==> src/rtl/hazard_pkg.sv <==
// Shared definitions for the hazard comparator pipeline: address width,
// match-vector bit positions and the per-stage entry layouts.
package hazard_pkg;

  localparam int REG_AW    = 4;

  localparam int MATCH_A_M = 4;
  localparam int MATCH_A_W = 3;
  localparam int MATCH_B_M = 2;
  localparam int MATCH_B_W = 1;
  localparam int MATCH_LDR = 0;

  typedef struct packed {
    logic [REG_AW-1:0] ra1;
    logic [REG_AW-1:0] ra2;
    logic [REG_AW-1:0] wa3;
    logic              reg_write;
    logic              mem_to_reg;
  } stage_entry_t;

  // Past Execute only the destination and its write enable have consumers.
  typedef struct packed {
    logic [REG_AW-1:0] wa3;
    logic              reg_write;
  } wb_entry_t;

endpackage

==> src/rtl/haz_stage_reg.sv <==
// One pipeline-stage entry register: async active-low clear, synchronous
// flush that loads an all-zero bubble.
module haz_stage_reg #(
  parameter int W = 1
) (
  input  logic         clk,
  input  logic         rst_n,
  input  logic         flush,
  input  logic [W-1:0] d,
  output logic [W-1:0] q
);

  always_ff @(posedge clk or negedge rst_n) begin
    if (!rst_n)     q <= '0;
    else if (flush) q <= '0;
    else            q <= d;
  end

endmodule

==> src/rtl/hazard_match_pipe.sv <==
// E/M/W register-address pipeline feeding the hazard unit's comparators.
// Optional performance counters are built when HAZARD_PERF_CNT_EN is defined.
module hazard_match_pipe
  import hazard_pkg::*;
(
  input  logic              clk,
  input  logic              rst_n,
  input  logic [REG_AW-1:0] ra1_d,
  input  logic [REG_AW-1:0] ra2_d,
  input  logic [REG_AW-1:0] wa3_d,
  input  logic              reg_write_d,
  input  logic              mem_to_reg_d,
  input  logic              flush_e,
  output logic [4:0]        match,
  output logic              reg_write_m,
  output logic              reg_write_w,
  output logic              mem_reg_e,
  output logic [REG_AW-1:0] wa3_e,
  output logic [REG_AW-1:0] wa3_m,
  output logic [REG_AW-1:0] wa3_w,
  output logic [15:0]       perf_flush_cnt,
  output logic [15:0]       perf_ldr_cnt
);

  stage_entry_t d_entry, e_q;
  wb_entry_t    m_d, m_q, w_q;

  assign d_entry = '{ra1: ra1_d, ra2: ra2_d, wa3: wa3_d,
                     reg_write: reg_write_d, mem_to_reg: mem_to_reg_d};
  assign m_d     = '{wa3: e_q.wa3, reg_write: e_q.reg_write};

  haz_stage_reg #(.W($bits(stage_entry_t))) u_stage_e (
    .clk(clk), .rst_n(rst_n), .flush(flush_e), .d(d_entry), .q(e_q)
  );

  haz_stage_reg #(.W($bits(wb_entry_t))) u_stage_m (
    .clk(clk), .rst_n(rst_n), .flush(1'b0), .d(m_d), .q(m_q)
  );

  haz_stage_reg #(.W($bits(wb_entry_t))) u_stage_w (
    .clk(clk), .rst_n(rst_n), .flush(1'b0), .d(m_q), .q(w_q)
  );

  // Raw address compares; write-enable qualification is the hazard unit's job.
  always_comb begin
    match            = '0;
    match[MATCH_A_M] = (e_q.ra1 == m_q.wa3);
    match[MATCH_A_W] = (e_q.ra1 == w_q.wa3);
    match[MATCH_B_M] = (e_q.ra2 == m_q.wa3);
    match[MATCH_B_W] = (e_q.ra2 == w_q.wa3);
    match[MATCH_LDR] = (ra1_d == e_q.wa3) | (ra2_d == e_q.wa3);
  end

  assign mem_reg_e   = e_q.mem_to_reg;
  assign reg_write_m = m_q.reg_write;
  assign reg_write_w = w_q.reg_write;
  assign wa3_e       = e_q.wa3;
  assign wa3_m       = m_q.wa3;
  assign wa3_w       = w_q.wa3;

`ifdef HAZARD_PERF_CNT_EN
  logic ldr_evt;
  assign ldr_evt = match[MATCH_LDR] & mem_reg_e;

  // Both counters saturate at all-ones instead of wrapping.
  always_ff @(posedge clk or negedge rst_n) begin
    if (!rst_n) begin
      perf_flush_cnt <= '0;
      perf_ldr_cnt   <= '0;
    end else begin
      if (flush_e && perf_flush_cnt != 16'hFFFF) perf_flush_cnt <= perf_flush_cnt + 16'd1;
      if (ldr_evt && perf_ldr_cnt != 16'hFFFF)   perf_ldr_cnt   <= perf_ldr_cnt + 16'd1;
    end
  end
`else
  assign perf_flush_cnt = '0;
  assign perf_ldr_cnt   = '0;
`endif

endmodule

==> config.mk <==
export PLATFORM = ihp-sg13g2
export DESIGN_NAME = hazard_match_pipe
export DESIGN_NICKNAME = d
export VERILOG_FILES = /design/src/rtl/hazard_pkg.sv /design/src/rtl/haz_stage_reg.sv /design/src/rtl/hazard_match_pipe.sv
export SDC_FILE = /design/constraint.sdc
export NUM_CORES = 1
export LEC_CHECK = 0
export CAP_MARGIN = 20
export CORE_MARGIN = 25
export CORE_UTILIZATION = 39
export DETAILED_ROUTE_END_ITERATION = 8
export DONT_BUFFER_PORTS = 1
export GPL_TIMING_DRIVEN = 0
export PLACE_DENSITY = 0.53
export SKIP_LAST_GASP = 1
export SLEW_MARGIN = 20
export SYNTH_ARGS = -nofsm -noshare
export SYNTH_HDL_FRONTEND = slang
export SYNTH_SLANG_ARGS = --single-unit
==> constraint.sdc <==
create_clock -name clk -period 0.8 [get_ports clk]
set_input_delay 0.04 -clock clk [delete_from_list [all_inputs] [get_ports clk]]
set_output_delay 0.04 -clock clk [all_outputs]
set_load 0.1 [all_outputs]
==> impl_metrics.json, run 1 <==
{
  "status": "finished, violations left",
  "violations": "setup timing",
  "grt.total_usage": 0.0433,
  "min_path_type": "flip-flop to flip-flop",
  "synth.area.top_cells": "dfrbpq_1 57%, buf_1 13%, xor2_1 11%, nor2b_1 6.2%, xnor2_1 5.7%",
  "grt_pass1_vias": 851,
  "end_kind": "primary output",
  "placement.io_buffers": 0,
  "ys_ff_latch": 24,
  "final_nets": 185,
  "rows": 18,
  "nFillCells": 260,
  "power.switching_uw": 873,
  "die_y_um": 122,
  "switching_share": 0.297,
  "ys_types": 10,
  "slew_headroom": 0.639,
  "finalClockSkew_ns": 0.00299,
  "overflow": 0,
  "internal_power_uw": 2060,
  "antenna_found_initial": 0,
  "synth_area_sq_um": 2040,
  "start_kind": "flip-flop",
  "start_util": 0.420,
  "rsz0062_at_grt": "yes",
  "critPathKind": "flip-flop to primary output",
  "hold_viol": 0,
  "coreArea_sq_um": 4870,
  "worst_slack_ns": -0.670,
  "path_clk_slew_ns": 0.04,
  "cts_htree_levels": 2,
  "max_freq_ghz": 0.680,
  "fin_crit_sh": 1.84,
  "grt_max_degree": 25,
  "ir_worst_vdd_uv": 4640,
  "root_buffer": "buf_4",
  "avgSynthCellArea_sq_um": 19.1,
  "dieWidth_um": 122,
  "antenna_cells": 0,
  "synth_top_cell_by_area": "dfrbpq_1",
  "drv_fanout": 0,
  "total_power_uw": 2940,
  "yosys_warnings": 1,
  "wire_per_inst_um": 28.2,
  "yosysMostFrequentCell": "buf_1",
  "numCtsBuffers": 5,
  "slew_viol_final": 0,
  "synth_top_area_frac": 0.575,
  "r2r-start": "u_stage_m.q[0]",
  "remaining_drc_errors": 0,
  "synth_commonest_cells": "36 x buf_1, 24 x dfrbpq_1, 16 x xor2_1",
  "layout-drive-gt1-share": 0.163,
  "num_vias": 731,
  "crit_fanout": 4,
  "period_minus_slack_ns": 1.47,
  "totalWireLength_mm": 4.68,
  "cts_tree": "built",
  "first_pass_iters": 4,
  "power.leakage_uw": 0.154,
  "clock_latency_ns": 0.19,
  "ios": 69,
  "dieArea_sq_um": 15000,
  "areaGrowthSynthToFinish_pct": 31.4,
  "setup_viol": 5,
  "finalWeightedCongestion": 0.517,
  "p_per_area_nw_per_um2": 1090,
  "grt_pass1_wl_mm": 6.80,
  "syn_inst": 107,
  "critical_path.startpoint": "u_stage_m.q[1]",
  "seq_area_frac_synth": 0.575,
  "ant_nets": 0,
  "seqPwrFrac": 0.620,
  "final_core_util": 0.552,
  "synthFlopType": "dfrbpq_1",
  "clkPwrFrac": 0.160,
  "clock_path_buffers": 2,
  "num_tap_cells": 0,
  "crit_required_ns": 0.76,
  "drt_iter0_drc": 36,
  "min_from": "u_stage_e.q[1]",
  "drv_cap": 0,
  "cts_num_sinks": 24,
  "power_frac_comb": 0.220,
  "worst_ep_arrival_time_ns": 1.43,
  "hpwlAfterDp_mm": 3.61,
  "tightestPinTransition_ns": 0.904,
  "vias_per_cell": 4.40
}
-- placed cells by master (no fill, tap or decap), drive strengths merged --
cell type and n:
xnor2 8, nand4 2, xor2 16, dfrbpq 24, tielo 32, nand2 1
buf 49, dlygate4sd3 16, nor4 4, nor2b 14
-- path summary, 6_finish.rpt --
check                                        to  slack [ns]  depth (start not counted)
worst min register to register   u_stage_m.q[0]        0.20                          0
min in group asynchronous        u_stage_e.q[6]        0.60                          3
worst max register to register   u_stage_w.q[0]        0.10                          0
worst min-delay path             u_stage_m.q[0]        0.20                          0
max in group asynchronous       u_stage_e.q[13]        0.05                          3
worst max-delay path                   match[4]       -0.67                          2
-- critical path: stages (launching register included) --
cell	delay, ns
dfrbpq_2	0.35
xor2_1	0.13
nor4_2	0.75
-- metrics by stage --
step	hold slack [ns]	cells	worst slack, ns	TNS [ns]	area, sq um
2_1_floorplan	0.0928	138	-0.413	-1.65	2290
3_3_place_gp	0.0996	138	-0.482	-1.88	2290
3_5_place_dp	0.0999	139	-0.484	-1.90	2300
4_1_cts	0.200	160	-0.700	-6.77	2640
5_1_grt	0.204	166	-0.753	-3.10	2690
6_report	0.202	166	-0.670	-2.77	2690
-- power by group through the flow --
stage	Combinational [uW]	Sequential, uW	Clock, uW
floorplan	538	1830	0
global placement	557	1840	0
detailed placement	559	1840	0
CTS	626	1820	485
global route	679	1830	534
finish	645	1820	471
-- logic make-up (layout without fill, tap and decap cells) --
logic type                after synthesis  after routing  synth area share
other                                   1             32           0.00355
buffers and inverters                  37             65             0.132
and+or+nand+nor                        21             21             0.119
DFF                                    24             24             0.575
xor gates and xnor gates               24             24             0.170
-- registers in the layout (all words and copies together) (netlist names) --
register / cells
u_stage_e.q: 14
u_stage_m.q: 5
u_stage_w.q: 5
-- area by class of cell --
class                           count  area [sq um]  share of cell area
Buffer                             37           278               0.103
Clock buffer                        5          72.6              0.0270
Multi-Input combinational cell     45           595               0.221
Sequential cell                    24          1200               0.446
Tie cell                           32           232              0.0864
Timing Repair Buffer               23           312               0.116
-- repair_timing --
item | CTS | global route
setup buffers | 0 | 1
cloned | 0 | 0
gates resized for setup | 4 | 4
endpoints found under the hold margin | 38 | 0
pin swaps | 3 | 5
endpoints found under the setup margin | 9 | 5
hold buffers | 16 | 0
-- metal layers --
layer,track usage,vias up,routed length [um]
Metal2,0.101,317,2290
Metal4,0,0,33
Metal1,-,408,-
Metal5,0,-,0
Metal3,0.0751,6,2360
Note: power is estimated with default switching activity, not from simulation.
==> inputs of run 2 (changes only) <==
--- a/config.mk
+++ b/config.mk
@@ -5,6 +5,7 @@
 export SDC_FILE = /design/constraint.sdc
 export NUM_CORES = 1
 export LEC_CHECK = 0
+export ABC_AREA = 1
 export CAP_MARGIN = 20
 export CORE_MARGIN = 25
 export CORE_UTILIZATION = 39
@@ -12,6 +13,7 @@
 export DONT_BUFFER_PORTS = 1
 export GPL_TIMING_DRIVEN = 0
 export PLACE_DENSITY = 0.53
+export SETUP_SLACK_MARGIN = 0.3
 export SKIP_LAST_GASP = 1
 export SLEW_MARGIN = 20
 export SYNTH_ARGS = -nofsm -noshare
==> impl_metrics.json, run 2 <==
{
  "status": "finished, violations left",
  "violations": "hold timing, setup timing",
  "top_regs": "u_stage_e.q (14), u_stage_m.q (5), u_stage_w.q (5)",
  "first_pass_iters": 2,
  "ant_nets": 0,
  "yosysMostFrequentCell": "buf_1",
  "syn_inst": 115,
  "final_nets": 190,
  "ir_worst_vdd_uv": 10200,
  "final_area_sq_um": 2920,
  "crit_path_cell_trace": "xnor2_1, nand2_1, nor3_2",
  "dieArea_sq_um": 15000,
  "layout-drive-gt1-share": 0.213,
  "metal4_length_um": 0,
  "end_kind": "primary output",
  "antenna_found_initial": 0,
  "coreArea_sq_um": 4870,
  "synth_top_cell_by_area": "dfrbpq_1",
  "wl_metal3_mm": 2.09,
  "synth.area.top_cells": "dfrbpq_1 57%, buf_1 13%, xor2_1 11%, nor2b_1 6.2%, xnor2_1 5.7%",
  "antenna_cells": 0,
  "grt_pass1_vias": 850,
  "seq_area_frac_synth": 0.575,
  "avgSynthCellArea_sq_um": 17.8,
  "totalWireLength_mm": 4.59,
  "total_power_uw": 3040,
  "tns_ns": -2.32,
  "clock_latency_ns": 0.19,
  "root_buffer": "buf_4",
  "drv_cap": 0,
  "cts_tree": "built",
  "hpwlAfterDp_mm": 3.66,
  "p_per_area_nw_per_um2": 1040,
  "ios": 69,
  "overflow": 0,
  "regToRegSetupSlack_ns": 0.26,
  "largest_register_ffs": 14,
  "dieWidth_um": 122,
  "ff_latch_area_sq_um": 1200,
  "areaGrowthSynthToFinish_pct": 42.9,
  "numCtsBuffers": 5,
  "max_freq_ghz": 0.735,
  "power.leakage_uw": 0.144,
  "remaining_drc_errors": 0,
  "worst_ep_arrival_time_ns": 1.32,
  "vias_per_cell": 4.05,
  "final_common_cell": "buf_1",
  "path_clk_slew_ns": 0.05,
  "die_y_um": 122,
  "slew_headroom": 0.727,
  "synth_area_sq_um": 2040,
  "final_cell_mix": "36 x buf_1, 32 x tielo, 16 x xor2_1",
  "slew_viol_final": 0,
  "drv_fanout": 0,
  "worst_r2r_path_depth": 0,
  "period_minus_slack_ns": 1.36,
  "grt.total_usage": 0.0428,
  "num_vias": 704,
  "crit_required_ns": 0.76,
  "setup_viol": 5,
  "multi_input_area_sq_um": 635,
  "start_util": 0.420,
  "cts_num_sinks": 24,
  "synth_top_area_frac": 0.575,
  "wire_per_inst_um": 26.4,
  "nFillCells": 249,
  "worst_slack_ns": -0.561,
  "r2r-start": "u_stage_m.q[4]",
  "min_path_type": "input pin to async pin",
  "drt_iter0_drc": 17,
  "placed_area_sq_um": 2340,
  "worst_path_max_delay_cell": "nor3_2",
  "finalClockSkew_ns": 0.00217,
  "fin_crit_sh": 1.70,
  "start_kind": "flip-flop",
  "grt_max_degree": 25,
  "rows": 18,
  "hold_viol": 24,
  "cts_hold_buf": 15,
  "yosys_warnings": 1,
  "clock_path_buffers": 2,
  "holdWs_ns": -0.0523,
  "rsz0062_at_grt": "yes",
  "synth_commonest_cells": "36 x buf_1, 24 x dfrbpq_1, 16 x xor2_1",
  "synthFlopType": "dfrbpq_1",
  "crit_fanout": 4,
  "num_tap_cells": 0,
  "max_stage_delay_ns": 0.54,
  "critPathKind": "flip-flop to primary output",
  "placement.io_buffers": 0,
  "wl_metal2_mm": 2.50,
  "ys_ff_latch": 24,
  "ys_types": 10,
  "r2r_end": "u_stage_w.q[4]",
  "tightestPinTransition_ns": 0.684,
  "cts_htree_levels": 2,
  "top_register": "u_stage_e.q",
  "grt_pass1_wl_mm": 6.78,
  "finalWeightedCongestion": 0.540
}
[run 2: worst max-delay path by stage]
| stage | slack [ns] | cells past startpoint | to | start |
|---|---|---|---|---|
| 2_1_floorplan | -0.30 | 3 | match[2] | u_stage_m.q[2] |
| 3_3_place_gp | -0.37 | 3 | match[4] | u_stage_m.q[2] |
| 3_5_place_dp | -0.40 | 3 | match[4] | u_stage_m.q[1] |
| 4_1_cts | -0.59 | 3 | match[2] | u_stage_m.q[2] |
| 5_1_grt | -0.64 | 3 | match[4] | u_stage_m.q[1] |
| 6_report | -0.56 | 3 | match[2] | u_stage_m.q[2] |
[run 2: layer usage]
layer,vias to the layer above,part of all wire,GRT usage
Metal1,419,-,-
Metal2,285,0.54,0.106
Metal3,0,0.46,0.0689
Metal4,0,0,0
Metal5,-,0,0
[run 2: layout make-up]
| class | instances | share of cell area |
|---|---|---|
| Buffer | 37 | 0.145 |
| Clock buffer | 8 | 0.0323 |
| Multi-Input combinational cell | 53 | 0.217 |
| Sequential cell | 24 | 0.412 |
| Tie cell | 32 | 0.0795 |
| Timing Repair Buffer | 20 | 0.115 |
[run 2: cell families (layout without fill, tap and decap cells)]
group                  Yosys count  after routing  synth area share
flip-flops                      24             24             0.575
other                            1             32           0.00355
buffers and inverters           37             65             0.132
AND/OR/NAND/NOR                 29             29             0.119
XOR/XNOR                        24             24             0.170
[run 2: through the flow]
| stage | setup slack, ns | util | cells |
|---|---|---|---|
| after floorplan | -0.298 | - | 146 |
| after global placement | -0.373 | 0.479 | 146 |
| after detailed placement | -0.403 | 0.481 | 147 |
| after CTS | -0.590 | 0.587 | 172 |
| after global routing | -0.640 | 0.601 | 174 |
| final | -0.561 | 0.601 | 174 |
[run 2: worst max-delay path, delay by kind of cell (launching register included)]
kind	cells	cell delay (ns)
xor+xnor	1	0.15
flops	1	0.36
simple gates	2	0.63
[run 2: repair_timing]
item,4_1_cts,5_1_grt
setup buffers,2,2
endpoints found under the setup margin,25,35
gates resized for setup,18,9
hold endpoints to repair,38,24
pin swaps,11,11
[run 2: where the power goes]
group	switching [uW]	internal, uW
logic	498	186
registers	134	1690
clock network	255	273
==> inputs of run 3 (changes only) <==
--- a/config.mk
+++ b/config.mk
@@ -6,13 +6,13 @@
 export NUM_CORES = 1
 export LEC_CHECK = 0
 export ABC_AREA = 1
+export BUFFER_PORTS_ARGS = -buffer_cell sg13g2_buf_2
 export CAP_MARGIN = 20
 export CORE_MARGIN = 25
-export CORE_UTILIZATION = 39
+export CORE_UTILIZATION = 45
 export DETAILED_ROUTE_END_ITERATION = 8
-export DONT_BUFFER_PORTS = 1
 export GPL_TIMING_DRIVEN = 0
-export PLACE_DENSITY = 0.53
+export PLACE_DENSITY = 0.78
 export SETUP_SLACK_MARGIN = 0.3
 export SKIP_LAST_GASP = 1
 export SLEW_MARGIN = 20
==> impl_metrics.json, run 3 (synthesized netlist as in run 2, its figures left out) <==
{
  "r2r-start": "u_stage_e.q[2]",
  "totalWireLength_mm": 6.65,
  "min_path_type": "input pin to flip-flop",
  "antenna_cells": 0,
  "finalClockSkew_ns": 0.00475,
  "min_from": "flush_e",
  "layout-drive-gt1-share": 0.369,
  "grt_busiest_layer": "Metal2",
  "final_cell_mix": "38 x buf_1, 32 x tielo, 24 x buf_2",
  "start_kind": "flip-flop",
  "remaining_drc_errors": 0,
  "overflow": 0,
  "critical_path.startpoint": "u_stage_e.q[5]",
  "cts_tree": "built",
  "finalWeightedCongestion": 0.533,
  "ir_worst_vdd_uv": 4980,
  "status": "finished, violations left",
  "max_freq_ghz": 1.09,
  "wire_per_inst_um": 31.1,
  "worst_slack_ns": -0.114,
  "hpwlAfterDp_mm": 4.00,
  "setup_viol": 5,
  "tns_ns": -0.419,
  "grtUsagemetal3": 0.0681,
  "dp.cells": 187,
  "die_y_um": 117,
  "drv_cap": 0,
  "areaGrowthSynthToFinish_pct": 75.1,
  "final_nets": 231,
  "ant_nets": 0,
  "first_pass_iters": 4,
  "numCtsBuffers": 5,
  "path_clk_slew_ns": 0.07,
  "antenna_found_initial": 0,
  "tightestPinTransition_ns": 0.241,
  "coreArea_sq_um": 4290,
  "slew_headroom": 0.904,
  "grt_pass1_wl_mm": 7.53,
  "largest_register_ffs": 14,
  "num_vias": 1014,
  "grt_pass1_vias": 962,
  "end_kind": "primary output",
  "clock_path_buffers": 2,
  "drt_iter0_drc": 91,
  "violations": "setup timing",
  "period_minus_slack_ns": 0.914,
  "power.leakage_uw": 0.0890,
  "ios": 69,
  "critPathKind": "flip-flop to primary output",
  "final_cells": 214,
  "dieWidth_um": 117,
  "placement.io_buffers": 36,
  "fin_crit_sh": 1.14,
  "grtUsagemetal4": 0,
  "top_regs": "u_stage_e.q (14), u_stage_m.q (5), u_stage_w.q (5)",
  "grt.total_usage": 0.0516,
  "whs_path_depth": 3,
  "clock_latency_ns": 0.20,
  "p_per_area_nw_per_um2": 874,
  "hold_viol": 0,
  "crit_required_ns": 0.76,
  "crit_fanout": 4,
  "final_common_cell": "buf_1",
  "vias_per_cell": 4.74,
  "dieArea_sq_um": 13800,
  "drv_fanout": 0,
  "worst_r2r_path_depth": 1,
  "nFillCells": 143,
  "root_buffer": "buf_2",
  "rsz0062_at_grt": "yes",
  "cts_num_sinks": 24,
  "rows": 17,
  "num_tap_cells": 0,
  "slew_viol_final": 0,
  "grtUsagemetal2": 0.148,
  "cts_htree_levels": 2,
  "worst_ep_arrival_time_ns": 0.87,
  "top_register": "u_stage_e.q",
  "start_util": 0.477,
  "grt_max_degree": 9
}
run 3: cell types whose count changed in the layout (fill, tap and decap cells not counted), moves of 2 or more:
cell,delta
dfrbpq_1,-4
buf_2,+23
buf_1,+2
buf_16,+2
buf_4,-3
buf_8,+16
dfrbpq_2,+4
run 3: area by class of cell:
| class | instances | area (sq um) | share of cell area |
|---|---|---|---|
| flip-flops and latches | 24 | 1210 | 0.338 |
| repair buffers | 61 | 1110 | 0.309 |
| multi-input cells | 53 | 635 | 0.177 |
| plain buffers | 37 | 336 | 0.0938 |
| tie cells | 32 | 232 | 0.0649 |
| clock buffers | 7 | 59.9 | 0.0167 |
run 3: per-stage QoR:
| step | setup WS (ns) | hold WS, ns | area (sq um) | total power (uW) | util |
|---|---|---|---|---|---|
| after global routing | -0.177 | 0.0807 | 3580 | 3230 | 0.835 |
| after global placement | 0.0613 | 0.185 | 2660 | 2480 | 0.620 |
| after detailed placement | -0.0798 | 0.188 | 2700 | 2500 | 0.629 |
| final | -0.114 | 0.0858 | 3580 | 3130 | 0.835 |
| after floorplan | -0.298 | 0.0928 | 2330 | 2380 | - |
| after CTS | -0.0895 | 0.00152 | 3240 | 3000 | 0.755 |
run 3: final timing paths:
path,to,slack (ns)
max,match[0],-0.11
min,u_stage_e.q[13],0.09
max reg2reg,u_stage_m.q[1],0.37
min reg2reg,u_stage_m.q[0],0.22
max in group asynchronous,u_stage_e.q[8],0.33
min in group asynchronous,u_stage_m.q[2],0.14
run 3: repair_timing:
| item | in CTS | in global routing |
|---|---|---|
| setup endpoints to repair | 28 | 20 |
| hold buffers | 12 | 3 |
| pin swaps | 5 | 7 |
| endpoints found under the hold margin | 13 | 3 |
| resized for setup | 43 | 24 |
| setup buffers | 2 | 3 |
run 3: report_power, final:
part / switching [uW] / internal (uW)
Combinational: 670 / 333
Sequential: 41.5 / 1680
Clock: 247 / 153
Total: 959 / 2170
run 3: routing by layer:
layer,part of all wire,wire [um]
Metal5,0,0
Metal4,0.017,115
Metal3,0.35,2320
Metal2,0.63,4210
run 3: critical path, cell delays in order, from the launching register on:
cell      delay (ns)
dfrbpq_2        0.24
xor2_1          0.15
nor2_2          0.06
nand2_1         0.05
nand2_2         0.06
buf_8           0.11
